This run uses the ASAP7 PDK with modified .lib files. The gates' delay, capacitance and power values were changed, so the results differ from those of the original ASAP7. The other PDK files (.lef, .gds, wire RC) are unchanged.

File: config.mk
export PLATFORM = asap7
export DESIGN_NAME = buzzer_sequencer
export DESIGN_NICKNAME = d
export VERILOG_FILES = /design/src/rtl/buzzer_seq_pkg.sv /design/src/rtl/buzzer_sequencer_note_fifo.sv /design/src/rtl/buzzer_sequencer.sv
export SDC_FILE = /design/constraint.sdc
export NUM_CORES = 1
export LEC_CHECK = 0
export BC_NLDM_LIB_FILES = /design/modified/asap7sc7p5t_AO_RVT_FF_nldm_211120.lib /design/modified/asap7sc7p5t_INVBUF_RVT_FF_nldm_220122.lib /design/modified/asap7sc7p5t_OA_RVT_FF_nldm_211120.lib /design/modified/asap7sc7p5t_SIMPLE_RVT_FF_nldm_211120.lib /design/modified/asap7sc7p5t_SEQ_RVT_FF_nldm_220123.lib
export BUFFER_PORTS_ARGS = -buffer_cell BUFx2_ASAP7_75t_R
export CORE_ASPECT_RATIO = 0.75
export CORE_UTILIZATION = 67
export CORNER = BC
export DETAILED_ROUTE_END_ITERATION = 16
export GPL_TIMING_DRIVEN = 0
export PLACE_DENSITY_LB_ADDON = 0.2
export RECOVER_POWER = 50
export SETUP_SLACK_MARGIN = 50.0
export SLEW_MARGIN = 10
export SYNTH_ARGS = -nofsm -noshare
export SYNTH_HDL_FRONTEND = slang
export SYNTH_SLANG_ARGS = --single-unit
File: constraint.sdc
# times in ps, capacitances in fF
create_clock -name clk -period 1590 [get_ports clk]
set_clock_uncertainty 15 [all_clocks]
set_input_delay 0 -clock clk [delete_from_list [all_inputs] [get_ports clk]]
set_output_delay 0 -clock clk [all_outputs]
set_load 2 [all_outputs]
File: src/rtl/buzzer_seq_pkg.sv
// Shared constants for the buzzer note sequencer: register offsets,
// buzzer register offsets, STATUS bit positions and the FSM state type.
package buzzer_seq_pkg;

  localparam logic [2:0] REG_CTRL   = 3'd0;
  localparam logic [2:0] REG_STATUS = 3'd1;
  localparam logic [2:0] REG_PUSH   = 3'd2;
  localparam logic [2:0] REG_GAP    = 3'd3;

  localparam logic [29:0] BZ_CTRL = 30'd0;
  localparam logic [29:0] BZ_FREQ = 30'd1;
  localparam logic [29:0] BZ_DUR  = 30'd2;

  localparam int CTRL_RUN    = 0;
  localparam int CTRL_CLEAR  = 1;
  localparam int CTRL_IRQ_EN = 2;

  localparam int ST_BUSY  = 0;
  localparam int ST_EMPTY = 1;
  localparam int ST_FULL  = 2;
  localparam int ST_OVF   = 3;
  localparam int ST_CNT   = 8;

  typedef enum logic [3:0] {
    IDLE,
    FETCH,
    WR_FREQ,
    WR_DUR,
    WR_CTRL,
    PLAY,
    REST,
    GAP,
    STOP
  } state_t;

endpackage

File: src/rtl/buzzer_sequencer_note_fifo.sv
// Show-ahead DEPTH x 32 note FIFO with flush; head entry is visible on
// dout whenever the FIFO is not empty.
module note_fifo #(
  parameter int DEPTH = 16
) (
  input  logic                   clk,
  input  logic                   reset,
  input  logic                   push,
  input  logic                   pop,
  input  logic                   flush,
  input  logic [31:0]            din,
  output logic [31:0]            dout,
  output logic                   empty,
  output logic                   full,
  output logic [$clog2(DEPTH):0] count
);

  localparam int AW = $clog2(DEPTH);
  localparam logic [AW-1:0] MASK = AW'(DEPTH - 1);

  logic [31:0]   mem [DEPTH];
  logic [AW-1:0] wr_ptr;
  logic [AW-1:0] rd_ptr;
  logic          do_push;
  logic          do_pop;

  assign empty = (count == '0);
  assign full  = (count == (AW+1)'(DEPTH));
  assign dout  = mem[rd_ptr];

  // A push into a full FIFO is fine when the head leaves in the same cycle.
  assign do_pop  = pop && !empty;
  assign do_push = push && (!full || do_pop);

  always_ff @(posedge clk) begin
    if (do_push)
      mem[wr_ptr] <= din;
  end

  always_ff @(posedge clk) begin
    if (reset || flush) begin
      wr_ptr <= '0;
      rd_ptr <= '0;
      count  <= '0;
    end else begin
      if (do_push)
        wr_ptr <= (wr_ptr + 1'b1) & MASK;
      if (do_pop)
        rd_ptr <= (rd_ptr + 1'b1) & MASK;
      unique case ({do_push, do_pop})
        2'b10:   count <= count + 1'b1;
        2'b01:   count <= count - 1'b1;
        default: count <= count;
      endcase
    end
  end

endmodule

File: src/rtl/buzzer_sequencer.sv
// Queued melody player that owns the buzzer register port.
// Optional completion interrupt: define BUZZER_SEQ_IRQ_EN.
module buzzer_sequencer
  import buzzer_seq_pkg::*;
#(
  parameter int DEPTH       = 16,
  parameter int TICK_CYCLES = 50000
) (
  input  logic        clk,
  input  logic        reset,
  input  logic        clk_cpu,
  input  logic [31:2] Addr,
  input  logic [31:0] Din,
  input  logic        WE,
  output logic [31:0] Dout,
  output logic [31:2] bz_addr,
  output logic [31:0] bz_din,
  output logic        bz_we,
  input  logic [31:0] bz_dout
`ifdef BUZZER_SEQ_IRQ_EN
  ,
  output logic        irq
`endif
);

  localparam int CW = $clog2(DEPTH) + 1;
  localparam logic [31:0] TICK = 32'(TICK_CYCLES);

  state_t      state;
  logic        clk_cpu_q;
  logic        rise;
  logic        cpu_wr;
  logic        wr_ctrl;
  logic        wr_push;
  logic        wr_gap;
  logic        clear;
  logic        run;
  logic        overflow;
  logic [15:0] gap;
  logic        hold;
  logic [31:0] cnt;
  logic [31:0] dur_cyc;
  logic        irq_en_bit;

  logic [31:0]   head;
  logic          empty;
  logic          full;
  logic [CW-1:0] count;
  logic          pop;

  logic [15:0] head_freq;
  logic [15:0] head_dur;
  logic [31:0] head_cyc;
  logic [31:0] gap_load;
  logic        active;
  logic        stop_req;
  logic [31:0] status;
  logic        unused;

  assign rise    = clk_cpu & ~clk_cpu_q;
  assign cpu_wr  = WE && rise;
  assign wr_ctrl = cpu_wr && (Addr[4:2] == REG_CTRL);
  assign wr_push = cpu_wr && (Addr[4:2] == REG_PUSH);
  assign wr_gap  = cpu_wr && (Addr[4:2] == REG_GAP);
  assign clear   = wr_ctrl && Din[CTRL_CLEAR];
  assign pop     = (state == FETCH);

  assign head_freq = head[31:16];
  assign head_dur  = head[15:0];
  assign head_cyc  = 32'(head_dur) * TICK;
  assign gap_load  = (gap == '0) ? '0 : 32'(gap) * TICK - 32'd1;

  assign active   = state inside {WR_FREQ, WR_DUR, WR_CTRL, PLAY, REST, GAP};
  assign stop_req = clear || !run || (wr_ctrl && !Din[CTRL_RUN]);

  assign unused = ^{Addr[31:5], bz_dout[31:1]};

  note_fifo #(
    .DEPTH(DEPTH)
  ) u_fifo (
    .clk  (clk),
    .reset(reset),
    .push (wr_push),
    .pop  (pop),
    .flush(clear),
    .din  (Din),
    .dout (head),
    .empty(empty),
    .full (full),
    .count(count)
  );

  always_ff @(posedge clk) begin
    if (reset) begin
      clk_cpu_q <= 1'b0;
      run       <= 1'b0;
      gap       <= '0;
      overflow  <= 1'b0;
    end else begin
      clk_cpu_q <= clk_cpu;
      if (wr_ctrl)
        run <= Din[CTRL_RUN];
      if (wr_gap)
        gap <= Din[15:0];
      if (clear)
        overflow <= 1'b0;
      else if (wr_push && full && !pop)
        overflow <= 1'b1;
    end
  end

`ifdef BUZZER_SEQ_IRQ_EN
  logic irq_en;
  logic done_flag;
  logic gap_exit;

  assign gap_exit   = (state == GAP) && (cnt == '0) && !stop_req;
  assign irq_en_bit = irq_en;
  assign irq        = irq_en && empty && (state == IDLE) && done_flag;

  always_ff @(posedge clk) begin
    if (reset) begin
      irq_en    <= 1'b0;
      done_flag <= 1'b0;
    end else begin
      if (wr_ctrl)
        irq_en <= Din[CTRL_IRQ_EN];
      if (wr_push || wr_ctrl)
        done_flag <= 1'b0;
      else if (gap_exit && empty)
        done_flag <= 1'b1;
    end
  end
`else
  assign irq_en_bit = 1'b0;
`endif

  // Each buzzer write is held until one clk after a clk_cpu rise.
  always_ff @(posedge clk) begin
    if (reset) begin
      state   <= IDLE;
      bz_addr <= '0;
      bz_din  <= '0;
      bz_we   <= 1'b0;
      hold    <= 1'b0;
      cnt     <= '0;
      dur_cyc <= '0;
    end else if (stop_req && active) begin
      state   <= STOP;
      bz_addr <= BZ_CTRL;
      bz_din  <= '0;
      bz_we   <= 1'b1;
      hold    <= 1'b0;
    end else begin
      unique case (state)
        IDLE: begin
          if (run && !empty && !clear)
            state <= FETCH;
        end
        FETCH: begin
          if (head_dur == '0) begin
            state <= GAP;
            cnt   <= gap_load;
          end else if (head_freq == '0) begin
            state <= REST;
            cnt   <= head_cyc - 32'd1;
          end else begin
            state   <= WR_FREQ;
            bz_addr <= BZ_FREQ;
            bz_din  <= {16'b0, head_freq};
            bz_we   <= 1'b1;
            hold    <= 1'b0;
            dur_cyc <= head_cyc;
          end
        end
        WR_FREQ: begin
          if (hold) begin
            state   <= WR_DUR;
            bz_addr <= BZ_DUR;
            bz_din  <= dur_cyc;
            hold    <= 1'b0;
          end else if (rise) begin
            hold <= 1'b1;
          end
        end
        WR_DUR: begin
          if (hold) begin
            state   <= WR_CTRL;
            bz_addr <= BZ_CTRL;
            bz_din  <= 32'd1;
            hold    <= 1'b0;
          end else if (rise) begin
            hold <= 1'b1;
          end
        end
        WR_CTRL: begin
          if (hold) begin
            state   <= PLAY;
            bz_addr <= BZ_CTRL;
            bz_din  <= '0;
            bz_we   <= 1'b0;
            hold    <= 1'b0;
          end else if (rise) begin
            hold <= 1'b1;
          end
        end
        PLAY: begin
          if (!bz_dout[0]) begin
            state <= GAP;
            cnt   <= gap_load;
          end
        end
        REST: begin
          if (cnt == '0) begin
            state <= GAP;
            cnt   <= gap_load;
          end else begin
            cnt <= cnt - 32'd1;
          end
        end
        GAP: begin
          if (cnt == '0)
            state <= IDLE;
          else
            cnt <= cnt - 32'd1;
        end
        STOP: begin
          if (hold) begin
            state <= IDLE;
            bz_we <= 1'b0;
            hold  <= 1'b0;
          end else if (rise) begin
            hold <= 1'b1;
          end
        end
        default: state <= IDLE;
      endcase
    end
  end

  always_comb begin
    status               = '0;
    status[ST_BUSY]      = (state != IDLE);
    status[ST_EMPTY]     = empty;
    status[ST_FULL]      = full;
    status[ST_OVF]       = overflow;
    status[ST_CNT +: 8]  = 8'(count);
  end

  always_comb begin
    Dout = '0;
    case (Addr[4:2])
      REG_CTRL:   Dout = {29'b0, irq_en_bit, 1'b0, run};
      REG_STATUS: Dout = status;
      REG_GAP:    Dout = {16'b0, gap};
      default:    Dout = '0;
    endcase
  end

endmodule

File: asap7_excerpts/config.mk
# From asap7/config.mk (excerpt)
# A value set with ?= is a default, which the design's own settings replace.
export DONT_USE_CELLS          = *x1p*_ASAP7* *xp*_ASAP7*
export DONT_USE_CELLS          += SDF* ICG*
export IO_PLACER_H             ?= M4
export IO_PLACER_V             ?= M5
export MIN_ROUTING_LAYER       ?= M2
export MIN_CLK_ROUTING_LAYER   ?= M4
export MAX_ROUTING_LAYER       ?= M7
File: asap7_excerpts/tech.lef
# From asap7/lef/asap7_tech_1x_201209.lef (excerpt)
LAYER M2
  TYPE ROUTING ;
  DIRECTION HORIZONTAL ;
  WIDTH 0.018 ;
  PITCH 0.045 0.036 ;
END M2
LAYER M3
  TYPE ROUTING ;
  DIRECTION VERTICAL ;
  PITCH 0.036 ;
  WIDTH 0.018 ;
END M3
LAYER M4
  TYPE ROUTING ;
  DIRECTION HORIZONTAL ;
  PITCH 0.048 ;
  WIDTH 0.024 ;
END M4
LAYER M5
  TYPE ROUTING ;
  DIRECTION VERTICAL ;
  PITCH 0.048 ;
  WIDTH 0.024 ;
END M5
LAYER M6
  TYPE ROUTING ;
  DIRECTION HORIZONTAL ;
  PITCH 0.064 ;
  WIDTH 0.032 ;
END M6
LAYER M7
  TYPE ROUTING ;
  DIRECTION VERTICAL ;
  PITCH 0.064 ;
  WIDTH 0.032 ;
  TYPE ROUTING ;
  DIRECTION VERTICAL ;
END M7
# From asap7/lef/asap7sc7p5t_28_R_1x_220121a.lef (excerpt)
SITE asap7sc7p5t
  CLASS CORE ;
  SIZE 0.054 BY 0.270 ;
END asap7sc7p5t
File: asap7_excerpts/setRC.tcl
# From asap7/setRC.tcl (excerpt)
# kohm/um and fF/um, for estimates until the routed wires are extracted.
set_layer_rc -layer M2 -resistance 4.62311E-02 -capacitance 1.84542E-01
set_layer_rc -layer M3 -resistance 3.63251E-02 -capacitance 1.53955E-01
set_layer_rc -layer M4 -resistance 2.03083E-02 -capacitance 1.89434E-01
set_layer_rc -layer M5 -resistance 1.93005E-02 -capacitance 1.71593E-01
set_layer_rc -layer M6 -resistance 1.18619E-02 -capacitance 1.76146E-01
set_layer_rc -layer M7 -resistance 1.25311E-02 -capacitance 1.47030E-01
set_wire_rc -signal -resistance 3.23151E-02 -capacitance 1.73323E-01
set_wire_rc -clock -resistance 5.13971E-02 -capacitance 1.44549E-01
File: asap7_excerpts/modified/cells.lib
/* Modified .lib (not the original ASAP7 values) */
/* Excerpt of the modified library that the flow read. Cells: for some kinds of gate, the type with
   the most instances after synthesis of the first run. Some cells of the worst setup path after
   layout of the first run are included. Some of that path's arcs have their delay table, with only
   the index points near the path's slews and loads. Of an arc's conditions, only those that set its
   delay on the path are kept. Further tables are examples, with their first few index points only.
   All files have the units and conditions of the first. Other cells, attributes and tables are
   omitted. */
/* /design/modified/asap7sc7p5t_AO_RVT_FF_nldm_211120.lib (modified) */
library (asap7sc7p5t_AO_RVT_FF_nldm_211120) {
  delay_model : table_lookup;
  capacitive_load_unit (1,ff);
  leakage_power_unit : "1pW";
  time_unit : "1ps";
  voltage_unit : "1V";
  input_threshold_pct_fall : 50;
  input_threshold_pct_rise : 50;
  nom_voltage : 0.77;
  output_threshold_pct_fall : 50;
  output_threshold_pct_rise : 50;
  slew_lower_threshold_pct_fall : 10;
  slew_lower_threshold_pct_rise : 10;
  slew_upper_threshold_pct_fall : 90;
  slew_upper_threshold_pct_rise : 90;
  lu_table_template (delay_template_7x7_x1) {
    variable_1 : input_net_transition;
    variable_2 : total_output_net_capacitance;
  }
  power_lut_template (power_template_7x7_x1) {
    variable_1 : input_transition_time;
    variable_2 : total_output_net_capacitance;
  }
  cell (AO21x1_ASAP7_75t_R) {
    area : 0.08748;
    leakage_power () {
      value : 54.9501;
    }
    pin (Y) {
      direction : output;
      function : "(A1 * A2) + (B)";
      internal_power () {
        related_pin : "B";
        when : "(!A1 * !A2)";
        rise_power (power_template_7x7_x1) {
          index_1 ("5, 10");
          index_2 ("0.72, 1.44, 2.88");
          values ( \
            "0.0896854, 0.0939046, 0.0975636", \
            "0.085379, 0.0888509, 0.0926381" \
          );
        }
      }
    }
    pin (A1) {
      direction : input;
      capacitance : 0.601408;
    }
    pin (A2) {
      direction : input;
      capacitance : 0.615148;
    }
    pin (B) {
      direction : input;
      capacitance : 0.615429;
    }
  }
  cell (AO32x1_ASAP7_75t_R) {
    area : 0.11664;
    pin (Y) {
      direction : output;
      function : "(A1 * A2 * A3) + (B1 * B2)";
      timing () {
        related_pin : "A2";
        timing_sense : positive_unate;
        timing_type : combinational;
        when : "(A1 * A3 * B1 * !B2)";
        cell_rise (delay_template_7x7_x1) {
          index_1 ("10, 20");
          index_2 ("1.44, 2.88");
          values ( \
            "17.5363, 21.3891", \
            "19.2321, 23.0928" \
          );
        }
      }
    }
    pin (A1) {
      direction : input;
      capacitance : 0.539255;
    }
    pin (A2) {
      direction : input;
      capacitance : 0.455645;
    }
    pin (A3) {
      direction : input;
      capacitance : 0.501925;
    }
    pin (B1) {
      direction : input;
      capacitance : 0.471332;
    }
    pin (B2) {
      direction : input;
      capacitance : 0.429796;
    }
  }
}
/* /design/modified/asap7sc7p5t_INVBUF_RVT_FF_nldm_220122.lib (modified) */
library (asap7sc7p5t_INVBUF_RVT_FF_nldm_211120) {
  lu_table_template (delay_template_7x7_x1) {
    variable_1 : input_net_transition;
    variable_2 : total_output_net_capacitance;
  }
  cell (BUFx2_ASAP7_75t_R) {
    area : 0.0729;
    leakage_power () {
      value : 53.9267;
    }
    pin (Y) {
      direction : output;
      function : "A";
    }
    pin (A) {
      direction : input;
      capacitance : 0.478945;
    }
  }
  cell (BUFx6f_ASAP7_75t_R) {
    area : 0.1458;
    pin (Y) {
      direction : output;
      function : "A";
      timing () {
        related_pin : "A";
        timing_sense : positive_unate;
        timing_type : combinational;
        cell_rise (delay_template_7x7_x1) {
          index_1 ("10, 20, 40");
          index_2 ("5.76, 11.52, 23.04");
          values ( \
            "7.80046, 9.37294, 12.2852", \
            "9.18005, 10.7593, 13.6892", \
            "11.0814, 12.7003, 15.6292" \
          );
        }
      }
    }
    pin (A) {
      direction : input;
      capacitance : 1.10652;
    }
  }
  cell (INVx1_ASAP7_75t_R) {
    area : 0.04374;
    leakage_power () {
      value : 29.3546;
    }
    pin (Y) {
      direction : output;
      function : "!A";
      timing () {
        related_pin : "A";
        timing_sense : negative_unate;
        timing_type : combinational;
        cell_rise (delay_template_7x7_x1) {
          index_1 ("5, 10, 20");
          index_2 ("0.72, 1.44");
          values ( \
            "4.06697, 5.61338", \
            "5.22433, 6.9302", \
            "6.86221, 9.12813" \
          );
        }
      }
    }
    pin (A) {
      direction : input;
      capacitance : 0.670042;
    }
  }
}
/* /design/modified/asap7sc7p5t_OA_RVT_FF_nldm_211120.lib (modified) */
library (asap7sc7p5t_OA_RVT_FF_nldm_211120) {
  lu_table_template (delay_template_7x7_x1) {
    variable_1 : input_net_transition;
    variable_2 : total_output_net_capacitance;
  }
  cell (OA211x2_ASAP7_75t_R) {
    area : 0.11664;
    leakage_power () {
      value : 79.1064;
    }
    pin (Y) {
      direction : output;
      function : "(A1 * B * C) + (A2 * B * C)";
      timing () {
        related_pin : "C";
        timing_sense : positive_unate;
        timing_type : combinational;
        when : "(A1 * A2 * B)";
        cell_fall (delay_template_7x7_x1) {
          index_1 ("5, 10, 20");
          index_2 ("1.44, 2.88, 5.76");
          values ( \
            "19.0006, 21.0337, 24.2637", \
            "20.0694, 22.1118, 25.3508", \
            "22.3659, 24.4117, 27.6402" \
          );
        }
      }
    }
    pin (A1) {
      direction : input;
      capacitance : 0.497873;
    }
    pin (A2) {
      direction : input;
      capacitance : 0.524785;
    }
    pin (B) {
      direction : input;
      capacitance : 0.402056;
    }
    pin (C) {
      direction : input;
      capacitance : 0.41148;
    }
  }
}
/* /design/modified/asap7sc7p5t_SIMPLE_RVT_FF_nldm_211120.lib (modified) */
library (asap7sc7p5t_SIMPLE_RVT_FF_nldm_250407) {
  lu_table_template (delay_template_7x7) {
    variable_1 : input_net_transition;
    variable_2 : total_output_net_capacitance;
  }
  power_lut_template (power_template_7x7) {
    variable_1 : input_transition_time;
    variable_2 : total_output_net_capacitance;
  }
  cell (AND3x1_ASAP7_75t_R) {
    area : 0.08748;
    cell_leakage_power : 61.903;
    leakage_power () {
      value : 61.903;
    }
    pin (Y) {
      direction : output;
      function : "(A * B * C)";
    }
    pin (A) {
      direction : input;
      capacitance : 0.627189;
    }
    pin (B) {
      direction : input;
      capacitance : 0.587949;
    }
    pin (C) {
      direction : input;
      capacitance : 0.6196;
    }
  }
  cell (AND4x1_ASAP7_75t_R) {
    area : 0.10206;
    pin (Y) {
      direction : output;
      function : "(A * B * C * D)";
      timing () {
        related_pin : "C";
        timing_sense : positive_unate;
        timing_type : combinational;
        cell_fall (delay_template_7x7) {
          index_1 ("5, 10");
          index_2 ("1.44, 2.88");
          values ( \
            "7.28968, 9.19372", \
            "8.20098, 10.11" \
          );
        }
      }
    }
    pin (A) {
      direction : input;
      capacitance : 0.631286;
    }
    pin (B) {
      direction : input;
      capacitance : 0.589305;
    }
    pin (C) {
      direction : input;
      capacitance : 0.587627;
    }
    pin (D) {
      direction : input;
      capacitance : 0.604854;
    }
  }
  cell (FAx1_ASAP7_75t_R) {
    area : 0.20412;
    cell_leakage_power : 79.9865;
    leakage_power () {
      value : 79.9865;
    }
    pin (CON) {
      direction : output;
      function : "(!A * !B) + (!A * !CI) + (!B * !CI)";
    }
    pin (SN) {
      direction : output;
      function : "(A * B * !CI) + (A * !B * CI) + (!A * B * CI) + (!A * !B * !CI)";
    }
    pin (A) {
      direction : input;
      capacitance : 1.47116;
    }
    pin (B) {
      direction : input;
      capacitance : 1.61423;
    }
    pin (CI) {
      direction : input;
      capacitance : 1.18893;
    }
  }
  cell (MAJx2_ASAP7_75t_R) {
    area : 0.13122;
    pin (Y) {
      direction : output;
      function : "(A * B) + (A * C) + (B * C)";
      timing () {
        related_pin : "B";
        timing_sense : positive_unate;
        timing_type : combinational;
        when : "(A * !C)";
        cell_fall (delay_template_7x7) {
          index_1 ("80, 160");
          index_2 ("1.44, 2.88");
          values ( \
            "33.9329, 36.3703", \
            "43.6794, 46.3025" \
          );
        }
      }
    }
    pin (A) {
      direction : input;
      capacitance : 0.475264;
    }
    pin (B) {
      direction : input;
      capacitance : 0.900504;
    }
    pin (C) {
      direction : input;
      capacitance : 0.775483;
    }
  }
  cell (NAND2x1_ASAP7_75t_R) {
    area : 0.08748;
    cell_leakage_power : 53.3066;
    leakage_power () {
      value : 53.3066;
    }
    pin (Y) {
      direction : output;
      function : "(!A) + (!B)";
      timing () {
        related_pin : "B";
        timing_sense : negative_unate;
        timing_type : combinational;
        cell_fall (delay_template_7x7) {
          index_1 ("20, 40");
          index_2 ("0.72, 1.44");
          values ( \
            "5.04273, 6.67231", \
            "6.03928, 8.22619" \
          );
        }
      }
      internal_power () {
        related_pin : "B";
        rise_power (power_template_7x7) {
          index_1 ("5, 10");
          index_2 ("0.72, 1.44, 2.88");
          values ( \
            "0.150215, 0.164234, 0.177061", \
            "0.137005, 0.149168, 0.163315" \
          );
        }
      }
    }
    pin (A) {
      direction : input;
      capacitance : 0.787655;
    }
    pin (B) {
      direction : input;
      capacitance : 0.788801;
    }
  }
  cell (NOR2x1_ASAP7_75t_R) {
    area : 0.08748;
    cell_leakage_power : 30.2761;
    leakage_power () {
      value : 30.2761;
    }
    pin (Y) {
      direction : output;
      function : "(!A * !B)";
      timing () {
        related_pin : "A";
        timing_sense : negative_unate;
        timing_type : combinational;
        cell_rise (delay_template_7x7) {
          index_1 ("5, 10, 20");
          index_2 ("0.72, 1.44, 2.88");
          values ( \
            "5.69748, 7.28375, 10.3863", \
            "6.72087, 8.35777, 11.4758", \
            "8.03932, 9.99096, 13.4556" \
          );
        }
      }
    }
    pin (A) {
      direction : input;
      capacitance : 1.19838;
    }
    pin (B) {
      direction : input;
      capacitance : 1.21461;
    }
  }
  cell (OR3x1_ASAP7_75t_R) {
    area : 0.08748;
    cell_leakage_power : 84.4558;
    leakage_power () {
      value : 84.4558;
    }
    pin (Y) {
      direction : output;
      function : "(A) + (B) + (C)";
    }
    pin (A) {
      direction : input;
      capacitance : 0.503345;
    }
    pin (B) {
      direction : input;
      capacitance : 0.472154;
    }
    pin (C) {
      direction : input;
      capacitance : 0.497626;
    }
  }
  cell (OR4x1_ASAP7_75t_R) {
    area : 0.10206;
    pin (Y) {
      direction : output;
      function : "(A) + (B) + (C) + (D)";
      timing () {
        related_pin : "B";
        timing_sense : positive_unate;
        timing_type : combinational;
        cell_fall (delay_template_7x7) {
          index_1 ("5, 10, 20");
          index_2 ("0.72, 1.44");
          values ( \
            "13.5304, 15.1737", \
            "14.0709, 15.7099", \
            "15.2909, 16.9259" \
          );
        }
      }
    }
    pin (A) {
      direction : input;
      capacitance : 0.505836;
    }
    pin (B) {
      direction : input;
      capacitance : 0.472507;
    }
    pin (C) {
      direction : input;
      capacitance : 0.471497;
    }
    pin (D) {
      direction : input;
      capacitance : 0.485441;
    }
  }
  cell (TIELOx1_ASAP7_75t_R) {
    area : 0.04374;
    cell_leakage_power : 1.11913;
    leakage_power () {
      value : 1.11913;
    }
    pin (L) {
      direction : output;
      function : "0";
    }
  }
  cell (XNOR2x1_ASAP7_75t_R) {
    area : 0.17496;
    pin (Y) {
      direction : output;
      function : "(A * B) + (!A * !B)";
      timing () {
        related_pin : "B";
        timing_sense : positive_unate;
        timing_type : combinational;
        when : "A";
        cell_rise (delay_template_7x7) {
          index_1 ("5, 10, 20");
          index_2 ("0.72, 1.44, 2.88");
          values ( \
            "8.87976, 9.77628, 11.2983", \
            "9.45345, 10.3472, 11.8716", \
            "10.5211, 11.4244, 12.9608" \
          );
        }
      }
    }
    pin (A) {
      direction : input;
      capacitance : 1.5131;
    }
    pin (B) {
      direction : input;
      capacitance : 1.52932;
    }
  }
  cell (XNOR2x2_ASAP7_75t_R) {
    area : 0.16038;
    cell_leakage_power : 143.559;
    leakage_power () {
      value : 143.559;
    }
    pin (Y) {
      direction : output;
      function : "(A * B) + (!A * !B)";
    }
    pin (A) {
      direction : input;
      capacitance : 0.974016;
    }
    pin (B) {
      direction : input;
      capacitance : 0.912906;
    }
  }
}
/* /design/modified/asap7sc7p5t_SEQ_RVT_FF_nldm_220123.lib (modified) */
library (asap7sc7p5t_SEQ_RVT_FF_nldm_220123) {
  lu_table_template (delay_template_7x7) {
    variable_1 : input_net_transition;
    variable_2 : total_output_net_capacitance;
  }
  power_lut_template (passive_power_template_7x1) {
    variable_1 : input_transition_time;
  }
  cell (DFFHQNx1_ASAP7_75t_R) {
    area : 0.2916;
    leakage_power () {
      value : 131.107;
    }
    pin (QN) {
      direction : output;
      function : "IQN";
      timing () {
        related_pin : "CLK";
        timing_sense : non_unate;
        timing_type : rising_edge;
        cell_rise (delay_template_7x7) {
          index_1 ("5, 10");
          index_2 ("0.72, 1.44");
          values ( \
            "25.9913, 28.5564", \
            "27.2024, 29.7369" \
          );
        }
      }
    }
    pin (CLK) {
      direction : input;
      capacitance : 0.469809;
      internal_power () {
        when : "(!D * !QN)";
        fall_power (passive_power_template_7x1) {
          index_1 ("5, 10, 20");
          values ( \
            "0.430663, 0.427187, 0.424093" \
          );
        }
      }
    }
    pin (D) {
      direction : input;
      capacitance : 0.559215;
    }
    ff (IQN,IQNN) {
      clocked_on : "CLK";
      next_state : "!D";
    }
  }
}
(results with the modified .lib)
### Use of the excerpt's cells after synthesis of the first run

Cells by type:

| cell type | number | area of all instances (um^2) |
|---|---|---|
| DFFHQNx1 | 648 | 188.957 |
| AO21x1 | 556 | 48.639 |
| NAND2x1 | 488 | 42.690 |
| INVx1 | 455 | 19.902 |
| BUFx2 | 429 | 31.274 |
| OA211x2 | 340 | 39.658 |
| NOR2x1 | 280 | 24.494 |
| AND3x1 | 234 | 20.470 |
| XNOR2x2 | 171 | 27.425 |
| OR3x1 | 135 | 11.810 |
| FAx1 | 71 | 14.493 |
| MAJx2 | 45 | 5.905 |
| AND4x1 | 26 | 2.654 |
| AO32x1 | 21 | 2.449 |
| OR4x1 | 18 | 1.837 |
| BUFx6f | 10 | 1.458 |
| XNOR2x1 | 2 | 0.350 |
| TIELOx1 | 1 | 0.044 |
| types not in the excerpt (29) | 845 | 95.732 |
| all cells | 4775 | 580.240 |

### Cell delays on the worst setup path of the routed design of the first run

Extracted parasitics: loads include the wires, and delays are computed at the effective capacitance, not at the whole load.

| launch | value |
|---|---|
| path kind | register -> register |
| launch clock arrival | 38.7 ps |

Arc by arc:

| cell type | arc | edges | input wire delay (ps) | slew at the input (ps) | output load (fF) | cell delay (ps) |
|---|---|---|---|---|---|---|
| DFFHQNx1 | CLK->QN | rise->rise | 0.0 | 8.3 | 1.14 | 28.2 |
| BUFx6f | A->Y | rise->rise | 0.1 | 11.7 | 10.84 | 8.2 |
| BUFx6f | A->Y | rise->rise | 2.4 | 11.3 | 12.19 | 8.1 |
| BUFx3 | A->Y | rise->rise | 3.9 | 15.0 | 13.15 | 12.7 |
| BUFx2 | A->Y | rise->rise | 1.4 | 17.7 | 10.54 | 13.8 |
| BUFx3 | A->Y | rise->rise | 2.8 | 21.9 | 9.81 | 12.7 |
| BUFx2 | A->Y | rise->rise | 0.5 | 13.2 | 11.74 | 14.5 |
| BUFx3 | A->Y | rise->rise | 3.8 | 24.7 | 10.30 | 13.1 |
| BUFx2 | A->Y | rise->rise | 1.2 | 14.3 | 8.95 | 13.3 |
| BUFx2 | A->Y | rise->rise | 2.0 | 18.2 | 10.80 | 13.4 |
| NAND2x1 | B->Y | rise->fall | 5.0 | 25.8 | 0.45 | 4.7 |
| OA211x2 | B->Y | fall->fall | 0.0 | 5.9 | 0.67 | 17.0 |
| (+9 left out) | - | - | - | - | - | - |
| MAJx2 | B->Y | fall->fall | 0.5 | 80.9 | 2.02 | 35.0 |
| OA211x2 | C->Y | fall->fall | 0.1 | 10.6 | 2.00 | 20.9 |
| OR5x1 | C->Y | fall->fall | 0.2 | 9.0 | 1.30 | 18.8 |
| OA211x2 | C->Y | fall->fall | 0.1 | 8.3 | 1.83 | 20.2 |
| OR4x1 | B->Y | fall->fall | 0.1 | 8.6 | 0.81 | 14.1 |
| AND4x1 | C->Y | fall->fall | 0.1 | 6.2 | 2.16 | 8.4 |
| OAI21x1 | A2->Y | fall->rise | 0.2 | 7.5 | 1.60 | 7.3 |
| AO32x1 | A2->Y | rise->rise | 0.1 | 10.6 | 1.83 | 18.6 |
| AO32x1 | A3->Y | rise->rise | 0.2 | 14.2 | 1.61 | 18.4 |
| XNOR2x1 | B->Y | rise->rise | 0.1 | 13.0 | 2.67 | 11.7 |
| AO221x1 | A1->Y | rise->rise | 0.7 | 13.8 | 0.53 | 18.7 |
| AO32x1 | B1->Y | rise->rise | 0.0 | 7.3 | 0.67 | 14.9 |

| end of the path | value |
|---|---|
| arrival | 677.3 ps |
| data required time | 1604.5 ps |
| setup slack | 927.2 ps |

(results with the modified .lib)
==> impl_results.md, run 1 <==
* Status: finished, final reports clean
* Crit-path max FO at 10
* RSZ-0062 raised after global routing: no
* CTS Buffer Depth at 3
* Syn_area_per_cell at ~0.12 µm²
* Sequential element share of the synthesized area at between 30 and 40%
* Final worst path period share at 41.7%
* CP endpoint kind: flip-flop
* Top layer in use: M7
* Setup crit start kind: flip-flop
* Post-Place Worst Slack at 937 ps
* Die area at just under 1000 µm²
* Setup violators final at 0
* Clock transition at path regs at 8 ps
* Port bufs at 58
* Gpl congestion at 0.659
* # IOs at 193
* CTS sink cnt at 648
* Tot GR Track Use at around 20%
* # diodes at 0
* Setup Fix Bufs, Post-CTS at 0
* Required time worst endpoint at 1605 ps
* Worst path bufs/invs at 11
* DR WL M4 at 4.09 mm
* Total core area at roughly 860 µm²
* Slew HR at 65.9%
* VDD IR-drop max at 7070 µV
* Max-slew violation count at 0
* Leak at between 300 and 400 nW
* H-tree depth at 2
* DRC viols at 0
* Share of layout cells above drive strength 1 at 40.5%
* DRT antenna net count at 0
* Register bit total from synthesis at between 600 and 700
* FF-to-FF path depth at 32
* Hold Slack at ~3.6 ps
* WS Path Type: reg2reg
* Clock root buffer: BUFx8
* Via Count at a little under 50000
* Fmax at around 1500 MHz
* Tot Pwr at between 3 and 4 mW
* Slew @ Worst Pin at 109 ps
* First-pass GRT wire length at about 24 mm
* GR Overflow Total at 0
* Fin util at 73.8%
* R2r setup slk at 927 ps
* WL per Instance at slightly above 3 µm
* Final min period at 663 ps
* Drt via density at 8.70
* RR Endpoint: cnt[29]
* CTS tree: built
* Initial Util at a little under 70%
* Endpoints failing hold at 0
* CP delay by family, top: adder cells
* Stages on worst setup path at 32
* CP peak stage delay at around 70 ps
* Largest net degree at the start of global routing at 25
* Max-cap viol count at 0
* DRT M2 WL at about 5.3 mm
* Post-cts repair resize count at 0
* Final worst slack at a little over 900 ps
* Arr. time, crit path at 677 ps
* Total CTS buffers at 37
* Placed wire-length estimate at 12.2 mm
* Async set-reset flop share out of synthesis at 0%
* Routed wl M3 at 7.38 mm
* Setup TNS Final at 0 ps
* Rows at 94
* DR iter-0 viols at about 1400
* Mapped Cells at 4775
* Synth cell types at 47
* Min-Delay Path Class: in2reg
* Crit path capture: cnt[29]
* CP max stage cell: FAx1
* Fin nets at 5439
* Latest clock arrival within the worst-skew pair at just over 40 ps
* Synth-to-layout area growth at 9.44%
* Ys Warns at 1
* Layout fillers at 4458
* Post-synthesis cell area at 580 µm²
* Vias in the first global route at approximately 40000
* Drt first pass iters at 6
* Die Width at 36.0 µm
* Synth Flop Type: DFFHQNx1
* PD cells at 4840 nW/µm²
* DRT Wirelength at 17.2 mm
* Die height at about 27 µm
-- final cells by class --
| class | count | area (µm²) | area share, % |
|---|---|---|---|
| Tap cell | 236 | 6.88 | 1.08 |
| Timing Repair Buffer | 413 | 30.1 | 4.74 |
| Sequential cell | 648 | 189 | 29.8 |
| Inverter | 456 | 20.0 | 3.14 |
| Clock buffer | 55 | 14.4 | 2.27 |
| Multi-Input combinational cell | 3214 | 337 | 53.0 |
| Clock inverter | 10 | 1.49 | 0.234 |
| Tie cell | 44 | 1.92 | 0.303 |
| Buffer | 456 | 34.7 | 5.46 |
-- cell usage in the layout (no fill, tap or decap), types with 10 or more instances in the layout --
master / synthesis / layout
BUFx2: 429 / 846
NOR2x1: 280 / 280
OR4x1: 18 / 18
OAI21x1: 31 / 31
OR2x2: 76 / 76
BUFx6f: 10 / 10
AOI21x1: 37 / 37
OA211x2: 340 / 340
TIELOx1: 1 / 44
AND4x1: 26 / 26
OR3x1: 135 / 135
AO221x1: 20 / 20
OA33x2: 14 / 14
AO32x1: 21 / 21
AOI211x1: 12 / 12
BUFx16f: 0 / 34
AO21x1: 556 / 556
AND3x1: 234 / 234
XOR2x2: 65 / 65
INVx1: 455 / 455
MAJx2: 45 / 45
AND2x2: 142 / 142
OAI22x1: 21 / 21
DFFHQNx1: 648 / 648
FAx1: 71 / 71
OA21x2: 327 / 327
XNOR2x2: 171 / 171
AND5x1: 14 / 14
NAND2x1: 488 / 488
BUFx3: 11 / 11
BUFx4f: 4 / 13
-- power breakdown --
| group | switching [mW] | internal [mW] | leakage (nW) |
|---|---|---|---|
| clock network | 0.213 | 0.168 | 9.39 |
| logic | 1.24 | 1.01 | 273 |
| registers | 0.0268 | 0.408 | 83.6 |
-- metrics by stage --
step	cell area (µm²)	instances
2_1_floorplan	582	4818
4_1_cts	635	5532
3_5_place_dp	593	5112
6_report	635	5532
3_3_place_gp	593	5112
5_1_grt	635	5532
-- worst min-delay path: cells and delay by family --
family	cells	cell delay (ps)
compound gates	1	12
buf+inv	8	53
-- registers in the layout, indices dropped and copies added (netlist names), 5 cells and up, named ones only --
| signal | count |
|---|---|
| bz_din | 32 |
| cnt | 32 |
| dur_cyc | 28 |
| gap | 16 |
| u_fifo.count | 5 |
| u_fifo.mem | 512 |
-- synth_stat cells (all sizes together), types with 5 or more instances --
master | instances | area, µm²
OA22 | 9 | 1.31
OR4 | 18 | 1.84
OAI22 | 21 | 3.06
AND2 | 142 | 12.4
NAND3 | 7 | 1.12
FA | 71 | 14.5
AO32 | 21 | 2.45
AO22 | 8 | 1.06
OAI21 | 31 | 3.62
NOR2 | 280 | 24.5
OA33 | 14 | 2.04
AOI211 | 12 | 2.10
XNOR2 | 173 | 27.8
INV | 456 | 20.0
MAJ | 45 | 5.90
AO221 | 20 | 2.92
AO211 | 5 | 1.17
AND5 | 14 | 1.63
DFFHQN | 648 | 189
XOR2 | 65 | 10.4
BUF | 456 | 34.7
AOI22 | 9 | 1.31
AND3 | 234 | 20.5
AO21 | 556 | 48.6
OR5 | 7 | 0.816
OR2 | 76 | 6.65
NAND2 | 490 | 43.0
AOI221 | 5 | 1.02
OA211 | 340 | 39.7
OR3 | 135 | 11.8
AOI21 | 37 | 4.32
AND4 | 26 | 2.65
AO222 | 6 | 1.05
OA21 | 327 | 33.4
-- cell families (layout without fill, tap and decap cells) --
family,count (synthesis),in the layout,share of synthesized area [%]
AO/OA/AOI/OAI,1428,1428,26.0
XOR/XNOR,238,238,6.58
adder cells (fa/ha/maj),116,116,3.52
buffers and inverters,912,1390,9.42
flip-flops,648,648,32.6
other,1,44,0.00754
AND/OR/NAND/NOR,1432,1432,22.0
-- worst min path at each step --
| stage | start | endpoint | slack (ps) | cells past startpoint |
|---|---|---|---|---|
| 2_1_floorplan | clk_cpu | clk_cpu_q | -16 | 1 |
| 3_3_place_gp | clk_cpu | clk_cpu_q | -4 | 2 |
| 3_5_place_dp | clk_cpu | clk_cpu_q | -3 | 2 |
| 4_1_cts | Addr[3] | overflow | 0.4 | 9 |
| 5_1_grt | Din[5] | u_fifo.mem[13][5] | 2 | 9 |
| 6_report | Din[5] | u_fifo.mem[13][5] | 4 | 9 |
-- layer usage --
metal	global-route usage (%)	vias up
M7	0.146	-
M6	0	2
M5	2.81	34
M4	11.9	518
M3	36.4	5485
M2	47.5	25300
M1	-	16800
-- repair_timing --
item,CTS,global route
setup endpoints to repair,0,0
hold buffers,355,0
hold endpoints to repair,645,0
Note: power is estimated with default switching activity, not from simulation.
==> inputs of run 2 (changes only) <==
- CORE_UTILIZATION: 67 -> 63
- clock period: 1590 -> 650 ps (I/O delays scaled with it)
(results with the modified .lib)
==> impl_results.md, run 2 (synthesized netlist as in run 1, its figures left out) <==
* Hold Slack at 2.10 ps (-1.52 ps)
* Tot GR Track Use at 19.1% (-0.86 points)
* PD cells at 11800 nW/µm² (+140%)
* WHS Path Cells at 8 (-1)
* Status: finished, final reports clean
* Total CTS buffers at 37 (unchanged)
* Setup crit start kind: flip-flop
* Vias in the first global route at 40300 (+0.58%)
* Leading registers by flop count: u_fifo.mem x512, bz_din x32, cnt x32
* Initial Util at 63.3% (-4.1 points)
* Non-filler cells, final at 5561 (+0.52%)
* Gpl congestion at 0.645 (-2.1%)
* RSZ-0062 raised after global routing: yes
* WL per Instance at 3.11 µm (about the same)
* Min-Delay Path Class: in2reg
* Crit path top cell by count: BUFx3
* CP max stage cell: DFFHQNx1
* Share of layout cells above drive strength 1 at 40.8% (+0.32 points)
* Placed wire-length estimate at 12.3 mm (+1.2%)
* Die Width at 37.0 µm (+3.0%)
* R2r setup slk at 60 ps (-867 ps)
* Max FFs per register at 512 (unchanged)
* Most frequent cells in the layout: BUFx2 (842), DFFHQNx1 (648), AO21x1 (556)
* CTS tree: built
* Port bufs at 58 (unchanged)
* Commonest non-fill, non-tap cell in the layout: BUFx2
* Drt via density at 8.60 (-1.2%)
* CP peak stage delay at 28 ps (-42 ps)
* WS Path Type: reg2reg
* Top reg by flops: u_fifo.mem
* DRT antenna net count at 0 (unchanged)
* Hold Path End: u_fifo.wr_ptr[1]
* Clock root buffer: BUFx8
* Synth-to-layout area growth at 9.60%
* Die area at 1050 µm² (+5.9%)
* Final min period at 590 ps (-73.2 ps)
* RR Endpoint: cnt[29]
* Endpoints failing hold at 0 (unchanged)
* GR Overflow Total at 0 (unchanged)
* Via Count at 47800 (-0.65%)
* CTS Buffer Depth at 3 (unchanged)
* Final worst path period share at 90.7% (+49 points)
* Arr. time, crit path at 604 ps (-73 ps)
* FF-to-FF path depth at 36 (+13%)
* Setup violators final at 0 (unchanged)
* # IOs at 193 (unchanged)
* Tot Pwr at 7.53 mW (+150%)
* Crit-path max FO at 10 (unchanged)
* Hold Crit Start: reset
* Max-slew violation count at 0 (unchanged)
* Slew HR at 69.3% (+3.3 points)
* Placed inst area at 593 µm² (about the same)
* Fin util at 69.4% (-4.4 points)
* Fin nets at 5462 (+0.42%)
* Total core area at 916 µm² (+6.5%)
* Drt first pass iters at 5 (-1)
* Required time worst endpoint at 664 ps (-940 ps)
* Post-route cell area at 636 µm² (+0.15%)
* DRT Wirelength at 17.3 mm (+0.62%)
* H-tree depth at 2 (unchanged)
* First-pass GRT wire length at 24.4 mm (+0.34%)
* VDD IR-drop max at 18800 µV (+170%)
* # diodes at 0 (unchanged)
* CP endpoint kind: flip-flop
* DR iter-0 viols at 1557 (+8.4%)
* Fmax at 1700 MHz (+12%)
* Post-placement cell count at 5119 (+0.14%)
* Clock transition at path regs at 12 ps (+3 ps)
* Latest clock arrival within the worst-skew pair at 41 ps (about the same)
* Slew @ Worst Pin at 98.3 ps (-10.6 ps)
* DRC viols at 0 (unchanged)
* Die height at 28.3 µm (+2.9%)
* Leak at 367 nW (+0.23%)
* Max-cap viol count at 0 (unchanged)
* Rows at 97 (+3.2%)
* Largest net degree at the start of global routing at 25 (unchanged)
* CTS sink cnt at 648 (unchanged)
==> run 2: per-stage QoR <==
step / setup WS [ps] / TNS [ps]
final: 60.4 / 0
after global routing: 49.3 / 0
after floorplan: 69.4 / 0
after CTS: 44.9 / 0
after global placement: -4.65 / -4.65
after detailed placement: -7.10 / -7.10
==> run 2: routing by layer <==
layer | global-route usage, % | wire (µm) | vias up
M7 | 0.0480 | 1 | -
M4 | 11.0 | 3920 | 489
M3 | 34.2 | 7330 | 5185
M1 | - | - | 16900
M6 | 0.585 | 86 | 2
M2 | 46.3 | 5570 | 25200
M5 | 2.74 | 390 | 62
==> run 2: worst max-delay path by stage <==
stage	start	endpoint	depth (start not counted)
after floorplan	flip-flop	cnt[29]	32
after global placement	flip-flop	cnt[29]	32
after detailed placement	flip-flop	cnt[29]	32
after CTS	flip-flop	cnt[29]	33
after global routing	flip-flop	cnt[29]	33
final	flip-flop	cnt[29]	36
==> run 2: critical path, delay by kind of cell, from the launching register on <==
kind | cells | cell delay, ps
fa+ha+maj | 4 | 95
simple gates | 7 | 73
flops | 1 | 28
compound gates | 10 | 175
xor+xnor | 1 | 12
buf+inv | 14 | 147
==> run 2: report_power, final <==
group	switching [mW]	leakage, nW	internal, mW
combinational	3.02	274	2.55
sequential	0.0650	83.6	0.996
clock	0.526	8.88	0.373
==> run 2: timing repair <==
action                     in CTS  in global routing
setup endpoints to repair      97                 96
hold buffers                  358                  0
hold endpoints to repair      645                  0
setup buffers                   8                 12
gates resized for setup         1                  7
pin swaps                       3                  9
==> run 2: cell type report <==
type,count,area [µm²]
tap,243,7.09
multi-input combinational,3214,337
inverter,456,20.0
fill,4848,280
tie,44,1.92
timing repair buffer,436,32.1
buffer,456,34.7
clock inverter,20,1.72
clock buffer,44,12.8
sequential,648,189
==> inputs of run 3 (changes only) <==
- CELL_PAD_IN_SITES_DETAIL_PLACEMENT: unset -> 1
- CELL_PAD_IN_SITES_GLOBAL_PLACEMENT: unset -> 1
- CORE_UTILIZATION: 63 -> 50
- TNS_END_PERCENT: unset -> 20
(results with the modified .lib)
==> impl_results.md, run 3 (synthesized netlist as in run 1, its figures left out) <==
* Hold Slack at 5.43 ps (+3.32 ps)
* Required time worst endpoint at 666 ps (about the same)
* CTS tree: built
* CP peak stage delay at 50 ps (+22 ps)
* Share of layout cells above drive strength 1 at 41.1% (+0.32 points)
* CTS Buffer Depth at 3 (unchanged)
* CP max stage cell: FAx1
* Most frequent cells in the layout: BUFx2 (869), DFFHQNx1 (648), AO21x1 (555)
* Crit path top cell by count: BUFx3
* Synth-to-layout area growth at 10.3%
* Leak at 368 nW (+0.34%)
* Placed wire-length estimate at 13.9 mm (+13%)
* Largest net degree at the start of global routing at 23 (-8.0%)
* Worst path bufs/invs at 14 (unchanged)
* Endpoints failing hold at 0 (unchanged)
* Fin util at 55.9% (-14 points)
* Final min period at 590 ps (-0.0323 ps)
* Setup crit start kind: flip-flop
* Status: finished, final reports clean
* Fin nets at 5488 (+0.48%)
* Via Count at 48600 (+1.5%)
* Drt via density at 8.64 (+0.50%)
* Die area at 1300 µm² (+24%)
* Latest clock arrival within the worst-skew pair at 41 ps (about the same)
* Die Width at 41.3 µm (+12%)
* Setup TNS Final at 0 ps (unchanged)
* CP delay by family, top: buffers and inverters
* # IOs at 193 (unchanged)
* DR iter-0 viols at 1238 (-20%)
* WL per Instance at 3.50 µm (+12%)
* Fmax at 1700 MHz (about the same)
* Leading registers by flop count: u_fifo.mem x512, bz_din x32, cnt x32
* Setup violators final at 0 (unchanged)
* VDD IR-drop max at 15800 µV (-16%)
* Tot GR Track Use at 17.4% (-1.7 points)
* Layout fillers at 8422 (+74%)
* # diodes at 0 (unchanged)
* H-tree depth at 2 (unchanged)
* Initial Util at 50.7% (-13 points)
* Vias in the first global route at 42200 (+4.7%)
* Clock transition at path regs at 10 ps (about the same)
* CP endpoint kind: flip-flop
* Min-Delay Path Class: in2reg
* Max-slew violation count at 0 (unchanged)
* Arr. time, crit path at 605 ps (about the same)
* CTS sink cnt at 648 (unchanged)
* PD cells at 12000 nW/µm² (+1.7%)
* Slew HR at 67.6% (-1.6 points)
* DRC viols at 0 (unchanged)
* Total core area at 1140 µm² (+25%)
* GR Overflow Total at 0 (unchanged)
* First-pass GRT wire length at 27.4 mm (+12%)
* Clock root buffer: BUFx8
* Die height at 31.5 µm (+11%)
* Port bufs at 58 (unchanged)
* Slew @ Worst Pin at 104 ps (+5.23 ps)
* Max-cap viol count at 0 (unchanged)
* Gpl congestion at 0.623 (-3.5%)
* Commonest non-fill, non-tap cell in the layout: BUFx2
* Rows at 108 (+11%)
* Max FFs per register at 512 (unchanged)
* Drt first pass iters at 5 (unchanged)
* Final worst path period share at 90.7% (about the same)
* DRT Wirelength at 19.6 mm (+14%)
* DRT antenna net count at 0 (unchanged)
* Crit-path max FO at 10 (unchanged)
* RSZ-0062 raised after global routing: no
* Top reg by flops: u_fifo.mem
* Total CTS buffers at 39 (+5.4%)
* WS Path Type: reg2reg
[run 3: cell type report]
cell class                 count  area (µm²)  share of cell area (%)
tie                           44        1.92                   0.301
inverter                     456        20.0                    3.12
clock buffer                  57        14.1                    2.20
clock inverter                12        1.52                   0.237
buffer                       456        34.7                    5.43
tap                          271        7.90                    1.24
timing repair buffer         460        33.9                    5.31
sequential                   648         189                    29.5
multi-input combinational   3214         337                    52.6
[run 3: path summary, 6_finish.rpt]
kind | startpoint | to | slack (ps) | depth (start not counted)
setup / recovery | flip-flop | bz_din[30] | 60 | 34
hold / removal | Din[11] | u_fifo.mem[3][11] | 5 | 9
hold reg to reg | u_fifo.mem[11][4] | u_fifo.mem[11][4] | 13 | 1
setup reg to reg | flip-flop | bz_din[30] | 60 | 34
[run 3: where the power goes]
part / switching, mW / internal [mW] / leakage, nW
combinational: 3.13 / 2.57 / 275
sequential: 0.0660 / 0.997 / 83.6
clock: 0.539 / 0.398 / 9.30
total: 3.73 / 3.97 / 368
[run 3: through the flow]
step	cell area, µm²	power, mW	instances	setup WS, ps
after floorplan	582	5.76	4818	69.4
after global placement	594	6.51	5147	-14.5
after detailed placement	594	6.56	5147	-18.0
after CTS	639	7.61	5607	57.3
after global routing	640	7.95	5618	50.1
final	640	7.70	5618	60.4
[run 3: worst min-delay path, cell delays in order]
cell and delay, ps:
BUFx2 6, BUFx2 6, BUFx2 6, BUFx2 6, BUFx2 6, BUFx2 6
BUFx2 8, BUFx2 11, OA21x2 12
[run 3: metal layers]
layer  part of all wire (%)  wire length [µm]  vias to the layer above  GRT usage, %
M7                        0                 0                        -       0.00851
M6                    0.097                19                        0             0
M5                      1.7               340                       16          1.92
M1                        -                 -                    16900             -
M3                       44              8590                     4417          32.4
M4                       18              3590                      353          8.50
M2                       36              7100                    26900          42.6
[run 3: timing repair]
item | 4_1_cts | 5_1_grt
endpoints found under the setup margin | 97 | 88
gates resized for setup | 2 | 5
hold buffers | 378 | 0
setup buffers | 13 | 11
pin swaps | 9 | 12
endpoints found under the hold margin | 648 | 0
